## config.mk

```make
export PLATFORM = ihp-sg13g2
export DESIGN_NAME = salu_result_arbiter
export DESIGN_NICKNAME = d
export VERILOG_FILES = /design/src/rtl/salu_result_arbiter.sv
export SDC_FILE = /design/constraint.sdc
export NUM_CORES = 1
export LEC_CHECK = 0
export CORE_UTILIZATION = 40
export DETAILED_ROUTE_END_ITERATION = 12
export DONT_BUFFER_PORTS = 1
export SETUP_SLACK_MARGIN = 0.05
export SYNTH_ARGS = -nofsm -noshare
export SYNTH_HDL_FRONTEND = slang
export SYNTH_SLANG_ARGS = --single-unit
```

## constraint.sdc

```tcl
create_clock -name clk -period 1.3 [get_ports clk]
set_input_delay 0.13 -clock clk [delete_from_list [all_inputs] [get_ports clk]]
set_output_delay 0.13 -clock clk [all_outputs]
set_load 0.02 [all_outputs]
```

## src/rtl/salu_result_arbiter.sv

```systemverilog
// Merges NUM_UNITS salu_compute result streams into one SGPR writeback port:
// round-robin arbitration into a 2-entry FIFO that registers the writeback path.
module salu_result_arbiter #(
    parameter int NUM_UNITS = 2,
    parameter int INSTR_W   = 256
) (
    input  logic                           clk,
    input  logic                           rst_n,
    input  logic [NUM_UNITS-1:0]           in_valid,
    output logic [NUM_UNITS-1:0]           in_ready,
    input  logic [NUM_UNITS*INSTR_W-1:0]   in_data,
    output logic                           wr_valid,
    input  logic                           wr_ready,
    output logic [INSTR_W-1:0]             wr_data,
    output logic [$clog2(NUM_UNITS):0]     grant_idx
);

    localparam int IDX_W = $clog2(NUM_UNITS) + 1;
    typedef logic [IDX_W-1:0] idx_t;

    idx_t               rr_ptr;
    idx_t               win_idx;
    logic               win_found;
    logic [INSTR_W-1:0] win_data;

    logic [1:0]         count;
    logic               rd_ptr;
    logic               wr_ptr;
    logic [INSTR_W-1:0] fifo_mem [2];

    logic               can_push;
    logic               push;
    logic               pop;

    // Two-pass scan: units at or above rr_ptr first, then wrap to unit 0.
    // NOTE: every always_comb output gets a default first so no latch is inferred.
    always_comb begin
        win_found = 1'b0;
        win_idx   = '0;
        win_data  = '0;
        for (int i = 0; i < NUM_UNITS; i++) begin
            if (!win_found && in_valid[i] && (idx_t'(i) >= rr_ptr)) begin
                win_found = 1'b1;
                win_idx   = idx_t'(i);
                win_data  = in_data[i*INSTR_W +: INSTR_W];
            end
        end
        for (int i = 0; i < NUM_UNITS; i++) begin
            if (!win_found && in_valid[i]) begin
                win_found = 1'b1;
                win_idx   = idx_t'(i);
                win_data  = in_data[i*INSTR_W +: INSTR_W];
            end
        end
    end

    // A full FIFO still accepts when the head leaves in the same cycle.
    assign can_push = rst_n && ((count != 2'd2) || wr_ready);
    assign push     = win_found && can_push;
    assign pop      = wr_valid && wr_ready;

    always_comb begin
        in_ready = '0;
        for (int i = 0; i < NUM_UNITS; i++) begin
            in_ready[i] = push && (win_idx == idx_t'(i));
        end
    end

    assign grant_idx = win_idx;
    assign wr_valid  = (count != 2'd0);
    assign wr_data   = fifo_mem[rd_ptr];

    // NOTE: sequential state uses non-blocking assignments so every register
    // samples pre-edge values regardless of statement order.
    always_ff @(posedge clk or negedge rst_n) begin
        if (!rst_n) begin
            rr_ptr <= '0;
        end else if (push) begin
            rr_ptr <= (win_idx == idx_t'(NUM_UNITS - 1)) ? '0 : win_idx + idx_t'(1);
        end
    end

    always_ff @(posedge clk or negedge rst_n) begin
        if (!rst_n) begin
            count  <= 2'd0;
            rd_ptr <= 1'b0;
            wr_ptr <= 1'b0;
        end else begin
            if (push) wr_ptr <= ~wr_ptr;
            if (pop)  rd_ptr <= ~rd_ptr;
            case ({push, pop})
                2'b10:   count <= count + 2'd1;
                2'b01:   count <= count - 2'd1;
                default: count <= count;
            endcase
        end
    end

    // NOTE: payload storage has no reset; validity is carried entirely by count.
    always_ff @(posedge clk) begin
        if (push) fifo_mem[wr_ptr] <= win_data;
    end

endmodule

```

==> flow_summary.ini, run 1 <==
[die]
io_pins = 778
rows = 94
die_w_um = 393
design.die.area_um2 = 154000
die_h_um = 393
core_region_area_um2 = 127000
start_util = 0.403
nWellTaps = 0

[worst_setup_path]
cp_data_arrival_time_ns = 1.72
r2r-end = fifo_mem[1][76]
required_ns = 1.53
timing.critical_path.mode_cell = buf_16
r2r_slack_ns = -0.20
reg2reg_from = rr_ptr[0]
setup.worst_path.end_class = flop
critPathKind = reg2reg
r2r_cells = 15
crit_family = buffers and inverters
slowest_delay_ns = 0.18
worstPathCellList = nand2b_1, nand2_2, buf_8, inv_16, buf_16, buf_16, buf_16, buf_16, buf_16, buf_16, buf_16, buf_16, buf_16, a22oi_1, a21oi_2
critical_path.max_fanout = 8
startpoint_type = flop
cp_slowest_cell = a22oi_1
critPathBufInv = 11

[timing]
fin_skew_ns = 0.0364
fmax_ghz = 0.668
maxSlewViolCount = 0
final-hold-violation-count = 0
drv_fanout = 1
min_period_over_period = 1.15
period_minus_slack_ns = 1.50
rsz0062_at_grt = yes
fin_ws_ns = -0.197
setup_viol = 232
tightest_slew_ns = 0.352
whs_ns = 0.0491
relSlewSlack = 0.860

[cells_and_area]
final_util = 0.580
design_area_um2 = 73700
num-nets-final = 4222
seqCellArea_um2 = 25300
layout.cells.non_filler = 3719
layout_common_cells = 515 x dfrbpq_1, 512 x tiehi, 485 x dlygate4sd3_1
fill_cells = 5850
area_delta_synth_final_pct = 43.8
multiInputGateArea_um2 = 20700
final_common_cell = dfrbpq_1
diodes = 0
drive_gt1_frac = 0.462

[grt]
antenna_found_initial = 0
grt_pass1_vias = 23250
grt_overflow = 0
grt_max_degree = 17
grt_pass1_wl_mm = 190
grtUsageTotal = 0.107

[synthesis]
ys_seq_area_frac = 0.494
synth_cells = 2295
yosys_warnings = 1
ys_ff_latch = 517
syn_area_per_cell_um2 = 22.3
synthesis.area_um2 = 51300
synth_cell_types = 27
synth_ff_type = dfrbpq_1

[drt]
vias = 23184
drt-initial-drc-count = 1783
ant_nets = 0
first_pass_iters = 5
vias_per_cell = 6.23
remaining_drc_errors = 0
wl_mm = 140
post_drt_wl_per_cell_um = 37.5

[placed_design]
gp_congestion = 0.651
portBuffers = 0
post-place-ws_ns = -0.400
dpl.cell_count = 3001
dp_hpwl_mm = 90.1
placed_area_um2 = 54700

[pwr]
p_sw_frac = 0.294
leakage_nw = 4260
p_clk_frac = 0.190
power_density_nw_per_um2 = 1150
ir_drop_v = 0.0248
seqPwrFrac = 0.422
internal-power_mw = 59.8
switchingPower_mw = 24.9
p_comb_frac = 0.387

[clock_network]
cts_root_buffer = buf_16
cts.sinks = 517
cts_made_buffers = 82
clock_latency_ns = 0.36
path_clk_slew_ns = 0.03
ctsLongestPathBuffers = 3
ctsHtreeMaxLevel = 4
cts_tree = done

[min_path]
hold_start = in_data[117]
hold_depth = 3
hold_path_end = fifo_mem[1][117]
holdCritPathClass = in2reg

[status]
status = finished with violations
violations = fanout limit, setup timing

[run]
drv_cap = 0
## worst reg2reg max path, delay by kind of cell (launching register included)
family                 cells  stage delay (ns)
flip-flops                 1             0.17
buffers and inverters     11             0.81
AO/OA/AOI/OAI              2             0.28
AND/OR/NAND/NOR            2             0.14
## metal layers
layer	wire (µm)	part of all wire	track usage
Metal5	479	0.0034	0.000376
Metal4	9580	0.069	0.00877
Metal3	55700	0.40	0.160
Metal2	73700	0.53	0.272
## through the flow
stage	TNS (ns)	power [mW]
2_1_floorplan	0	55.4
3_3_place_gp	-83.77	59.7
3_5_place_dp	-100.54	60.6
4_1_cts	-46.25	81.8
5_1_grt	-42.52	87.9
6_report	-23.08	84.8
## Yosys cell counts, types with 3 or more instances
cell type	count	area, µm²
nor2_1	57	414
buf_16	68	3080
buf_2	30	272
xnor2_1	3	43.5
buf_4	28	406
buf_8	77	1820
mux2_1	257	4660
nor2_2	460	5010
nand3_1	3	27.2
buf_1	6	43.5
nand2_1	3	21.8
dfrbpq_1	517	25300
a22oi_1	257	2790
a21oi_2	464	6740
a21oi_1	49	445
## final cells by class
cell class                 count  share of cell area
sequential                   517               0.344
multi-input combinational   1563               0.281
timing repair buffer        1024               0.264
clock buffer                  98              0.0600
tie                          513              0.0505
inverter                       4            0.000763
## how the worst max path moves through the flow
| stage | endpoint | slack (ns) | cells after the start | startpoint |
|---|---|---|---|---|
| floorplan | fifo_mem[0][234] | 0.22 | 8 | count[1] |
| global placement | fifo_mem[0][75] | -0.36 | 11 | rr_ptr[0] |
| CTS | fifo_mem[1][76] | -0.22 | 15 | rr_ptr[0] |
| finish | fifo_mem[1][76] | -0.20 | 15 | rr_ptr[0] |
| detailed placement | fifo_mem[1][11] | -0.40 | 13 | rr_ptr[0] |
| global route | fifo_mem[0][41] | -0.18 | 14 | rr_ptr[0] |
## flip-flops by register name, summed over array words and instances (netlist names)
| register | flops |
|---|---|
| rr_ptr | 1 |
| fifo_mem | 512 |
| rd_ptr | 1 |
| wr_ptr | 1 |
| count | 2 |
## power by group through the flow
| stage | Combinational [mW] | Clock, mW | Sequential, mW |
|---|---|---|---|
| 2_1_floorplan | 20.6 | 0 | 34.8 |
| 3_3_place_gp | 24.4 | 0 | 35.3 |
| 3_5_place_dp | 25.0 | 0 | 35.7 |
| 4_1_cts | 30.0 | 16.2 | 35.6 |
| 5_1_grt | 34.6 | 16.9 | 36.3 |
| 6_report | 32.8 | 16.1 | 35.8 |
## logic make-up (layout without fill, tap and decap cells)
family | count (synthesis) | count (layout) | synth area share
AOI/OAI and AO/OA | 774 | 774 | 0.195
and+or+nand+nor | 529 | 529 | 0.108
DFF | 517 | 517 | 0.494
muxes | 257 | 257 | 0.0910
buffers and inverters | 213 | 1126 | 0.110
xor gates and xnor gates | 3 | 3 | 0.000850
other | 2 | 513 | 0.000283
## repair_timing
action                     in CTS  in global routing
pin swaps                     210                149
setup buffers                  93                 59
hold buffers                  443                 42
setup endpoints to repair     754                747
hold endpoints to repair      459                 53
resized for setup             490                271
No activity file was read; power rests on OpenSTA's default activity.
==> run 2, diff against run 1 <==
--- a/config.mk
+++ b/config.mk
@@ -9,6 +9,7 @@
 export DETAILED_ROUTE_END_ITERATION = 12
 export DONT_BUFFER_PORTS = 1
 export SETUP_SLACK_MARGIN = 0.05
+export SKIP_LAST_GASP = 1
 export SYNTH_ARGS = -nofsm -noshare
 export SYNTH_HDL_FRONTEND = slang
 export SYNTH_SLANG_ARGS = --single-unit
==> flow_summary.ini, run 2 (synthesis gave the netlist of run 1 again) <==
[die]
core_region_area_um2 = 127000
rows = 94
nWellTaps = 0
start_util = 0.403
die_w_um = 393
io_pins = 778
design.die.area_um2 = 154000
die_h_um = 393

[placed_design]
dpl.cell_count = 3001
dp_hpwl_mm = 90.1
gp_congestion = 0.651
portBuffers = 0

[timing]
fmax_ghz = 0.666
maxSlewViolCount = 0
tightest_slew_ns = 0.338
setup_viol = 265
fin_ws_ns = -0.201
min_period_over_period = 1.15
fin_skew_ns = 0.0356
period_minus_slack_ns = 1.50
relSlewSlack = 0.865
rsz0062_at_grt = yes
drv_fanout = 1
final-hold-violation-count = 0

[drt]
wl_metal3_mm = 55.3
wl_mm = 139
metal2_length_mm = 73.6
ant_nets = 0
dr_wl_metal4_mm = 9.04
remaining_drc_errors = 0
vias_per_cell = 6.22
vias = 23151
drt-initial-drc-count = 1739
post_drt_wl_per_cell_um = 37.2
first_pass_iters = 5

[worst_setup_path]
cp_data_arrival_time_ns = 1.72
critPathKind = reg2reg
crit_path_start = rr_ptr[0]
r2r_slack_ns = -0.20
setup.worst_path.end_class = flop
critical_path.max_fanout = 6
reg2reg_from = rr_ptr[0]
startpoint_type = flop
required_ns = 1.52

[clock_network]
clock_latency_ns = 0.36
cts.sinks = 517
cts_root_buffer = buf_16
ctsHtreeMaxLevel = 4
ctsLongestPathBuffers = 3
cts_tree = done
path_clk_slew_ns = 0.03
cts_made_buffers = 82

[grt]
antenna_found_initial = 0
grtUsageTotal = 0.107
grt_pass1_wl_mm = 190
grt_overflow = 0
grt_pass1_vias = 23208
grt_max_degree = 17

[run]
drv_cap = 0

[cells_and_area]
area_delta_synth_final_pct = 43.9
diodes = 0
drive_gt1_frac = 0.458
final_util = 0.581
num-nets-final = 4224
layout.cells.non_filler = 3721
largest_register = fifo_mem
layout_common_cells = 515 x dfrbpq_1, 512 x tiehi, 480 x dlygate4sd3_1
largest_reg_flops = 512
largestRegisters = fifo_mem: 512 flops, count: 2 flops
final_common_cell = dfrbpq_1

[pwr]
ir_drop_v = 0.0249
leakage_nw = 4260
power_density_nw_per_um2 = 1150

[status]
violations = fanout limit, setup timing
status = finished with violations

[min_path]
hold_start = in_data[1]
holdCritPathClass = in2reg
[run 2: changes by cell type in the layout (fill, tap and decap cells not counted)]
cell	before	now
buf_1	96	111
buf_8	132	120
buf_16	223	232
dlygate4sd3_1	485	480
mux2_1	17	22
mux2_2	240	235
buf_4	57	54
buf_2	129	127
[run 2: final timing paths]
kind                                         to  cells after the start
worst max-delay path            fifo_mem[0][99]                     14
worst min-delay path             fifo_mem[1][1]                      2
worst max register to register  fifo_mem[0][99]                     14
worst min register to register           wr_ptr                      1
max in group asynchronous              count[1]                      1
min in group asynchronous             rr_ptr[0]                      1
[run 2: routing by layer]
metal / track usage / share of wire
Metal4: 0.00929 / 0.065
Metal2: 0.272 / 0.53
Metal3: 0.158 / 0.40
Metal5: 0.000974 / 0.0045
[run 2: cell type report]
| cell class | count | area [µm²] |
|---|---|---|
| Multi-Input combinational cell | 1563 | 20700 |
| Clock buffer | 98 | 4420 |
| Timing Repair Buffer | 1026 | 19500 |
| Sequential cell | 517 | 25300 |
| Inverter | 4 | 56.2 |
| Fill cell | 5800 | 53300 |
| Tie cell | 513 | 3720 |
[run 2: power by group]
group          switching, mW  internal [mW]
registers               3.53           32.3
clock network           5.26           10.9
logic                   16.1           16.6
total                   24.9           59.7
[run 2: metrics by stage]
step	hold WS, ns	setup TNS (ns)	total power [mW]	worst slack [ns]	area (µm²)
final	0.0597	-18.49	84.6	-0.201	73800
after detailed placement	0.242	-100.54	60.6	-0.400	54700
after CTS	0.000146	-48.17	81.6	-0.223	70500
after global routing	-0.0385	-38.75	87.8	-0.167	73800
after global placement	0.240	-83.77	59.7	-0.364	54700
after floorplan	0.227	0	55.4	0.219	55000
[run 2: what timing repair did]
item / CTS / global route
endpoints found under the hold margin: 459 / 48
setup endpoints to repair: 754 / 749
pin swaps: 201 / 138
setup buffers: 93 / 70
hold buffers: 443 / 37
gates resized for setup: 460 / 307
[run 2: critical path, stage by stage, from the launching register on]
cell	delay, ns
dfrbpq_1	0.18
nand2b_1	0.09
nand2_2	0.05
buf_8	0.09
inv_16	0.03
buf_16	0.07
buf_16	0.08
buf_16	0.07
buf_16	0.07
buf_16	0.07
buf_1	0.11
buf_16	0.11
buf_16	0.07
a22oi_1	0.18
a21oi_2	0.11
==> run 3, diff against run 2 <==
--- a/config.mk
+++ b/config.mk
@@ -5,9 +5,14 @@
 export SDC_FILE = /design/constraint.sdc
 export NUM_CORES = 1
 export LEC_CHECK = 0
+export ABC_CLOCK_PERIOD_IN_PS = 1300
+export CELL_PAD_IN_SITES_DETAIL_PLACEMENT = 2
+export CELL_PAD_IN_SITES_GLOBAL_PLACEMENT = 2
+export CORE_MARGIN = 20
 export CORE_UTILIZATION = 40
 export DETAILED_ROUTE_END_ITERATION = 12
 export DONT_BUFFER_PORTS = 1
+export PLACE_DENSITY_LB_ADDON = 0.1
 export SETUP_SLACK_MARGIN = 0.05
 export SKIP_LAST_GASP = 1
 export SYNTH_ARGS = -nofsm -noshare
==> flow_summary.ini, run 3 (synthesis gave the netlist of run 1 again) <==
[pwr]
seqPwrFrac = 0.440
ir_drop_v = 0.0274
internal-power_mw = 56.1
p_clk_frac = 0.199
p_sw_frac = 0.310
p_comb_frac = 0.361
total_power_mw = 81.4
switchingPower_mw = 25.3
power_density_nw_per_um2 = 1170
leakage_nw = 4270

[cells_and_area]
num-nets-final = 4137
final_common_cell = dfrbpq_1
area_delta_synth_final_pct = 36.1
largest_reg_flops = 512
design_area_um2 = 69800
drive_gt1_frac = 0.409
largest_register = fifo_mem
diodes = 0
layout_common_cells = 515 x dfrbpq_1, 512 x tiehi, 479 x a21oi_2
final_util = 0.549
largestRegisters = fifo_mem: 512 flops, count: 2 flops

[clock_network]
cts_root_buffer = buf_16
path_clk_slew_ns = 0.03
clock_latency_ns = 0.34
cts_made_buffers = 82
cts.sinks = 517
ctsLongestPathBuffers = 3
ctsHtreeMaxLevel = 4
cts_tree = done

[timing]
final-hold-violation-count = 0
fin_ws_ns = -0.298
maxSlewViolCount = 0
tightest_slew_ns = 0.300
fmax_ghz = 0.626
relSlewSlack = 0.880
drv_fanout = 1
fin_skew_ns = 0.0134
setup_viol = 550
min_period_over_period = 1.23
rsz0062_at_grt = yes
period_minus_slack_ns = 1.60

[placed_design]
dp_hpwl_mm = 104
portBuffers = 0
gp_congestion = 0.627
placed_area_um2 = 55000

[min_path]
holdCritPathClass = in2reg

[drt]
remaining_drc_errors = 0
post_drt_wl_per_cell_um = 42.6
dr_wl_metal4_mm = 5.87
metal2_length_mm = 85.8
ant_nets = 0
vias = 22032
drt-initial-drc-count = 1407
wl_mm = 155
wl_metal3_mm = 63.0
vias_per_cell = 6.06
first_pass_iters = 5

[status]
violations = fanout limit, setup timing
status = finished with violations

[worst_setup_path]
critPathBufInv = 11
startpoint_type = flop
worstPathCellList = buf_2, nand2b_1, nand2_2, inv_4, buf_16, buf_16, buf_16, buf_16, buf_16, buf_16, buf_16, buf_16, buf_1, a22oi_1, a21oi_2
timing.critical_path.mode_cell = buf_16
setup.worst_path.end_class = flop
crit_family = buffers and inverters
required_ns = 1.51
critPathKind = reg2reg
critical_path.max_fanout = 6
cp_slowest_cell = a22oi_1
cp_data_arrival_time_ns = 1.81
slowest_delay_ns = 0.19

[die]
core_region_area_um2 = 127000
start_util = 0.403
io_pins = 778
nWellTaps = 0
die_h_um = 398
design.die.area_um2 = 158000
die_w_um = 398
rows = 94

[grt]
grtUsageTotal = 0.121
grt_pass1_vias = 23973
grt_max_degree = 17
grt_overflow = 0
grt_pass1_wl_mm = 214
antenna_found_initial = 0

[run]
drv_cap = 0
## run 3: worst paths after layout
path / cells past startpoint / startpoint / slack [ns] / to
min in group asynchronous: 1 / rst_n / 0.44 / rr_ptr[0]
max reg2reg: 15 / rr_ptr[0] / -0.30 / fifo_mem[1][31]
max in group asynchronous: 1 / rst_n / 0.84 / count[1]
max: 15 / rr_ptr[0] / -0.30 / fifo_mem[1][31]
min: 3 / in_data[166] / 0.04 / fifo_mem[1][166]
min reg2reg: 1 / wr_ptr / 0.30 / wr_ptr
## run 3: stage by stage
step	setup slack [ns]	hold WS, ns	TNS, ns	instances
after floorplan	0.219	0.227	0	2806
after global placement	-0.599	0.232	-83.22	3037
after detailed placement	-0.668	0.233	-113.26	3039
after CTS	-0.273	0.0000319	-62.42	3586
after global routing	-0.380	0.00141	-121.79	3634
final	-0.298	0.0445	-61.70	3634
## run 3: worst reg2reg max path, delay by kind of cell (launching register included)
family,cells,stage delay (ns)
simple gates,2,0.19
compound gates,2,0.30
buf+inv,11,0.80
flops,1,0.18
## run 3: layout make-up
type / instances / area, µm²
tie: 513 / 3720
inverter: 4 / 32.7
timing repair buffer: 939 / 15900
multi-input combinational: 1563 / 20400
fill: 7000 / 57300
sequential: 517 / 25300
clock buffer: 98 / 4420
## run 3: routing by layer
| layer | up-vias | share of wire | global-route usage |
|---|---|---|---|
| Metal5 | - | 0.00050 | 0 |
| Metal4 | 8 | 0.038 | 0.00809 |
| Metal3 | 511 | 0.41 | 0.178 |
| Metal2 | 10765 | 0.55 | 0.310 |
| Metal1 | 10748 | - | - |
## run 3: power by group through the flow
stage	clock network [mW]	registers [mW]	logic, mW
finish	16.2	35.8	29.4
global route	17.0	36.3	31.5
CTS	16.3	35.6	27.7
detailed placement	0	35.7	26.0
global placement	0	35.3	25.2
floorplan	0	34.8	20.6
## run 3: what timing repair did
item	4_1_cts	5_1_grt
setup endpoints to repair	733	761
resized for setup	173	176
endpoints found under the hold margin	388	10
setup buffers	73	43
hold buffers	376	7
pin swaps	180	103
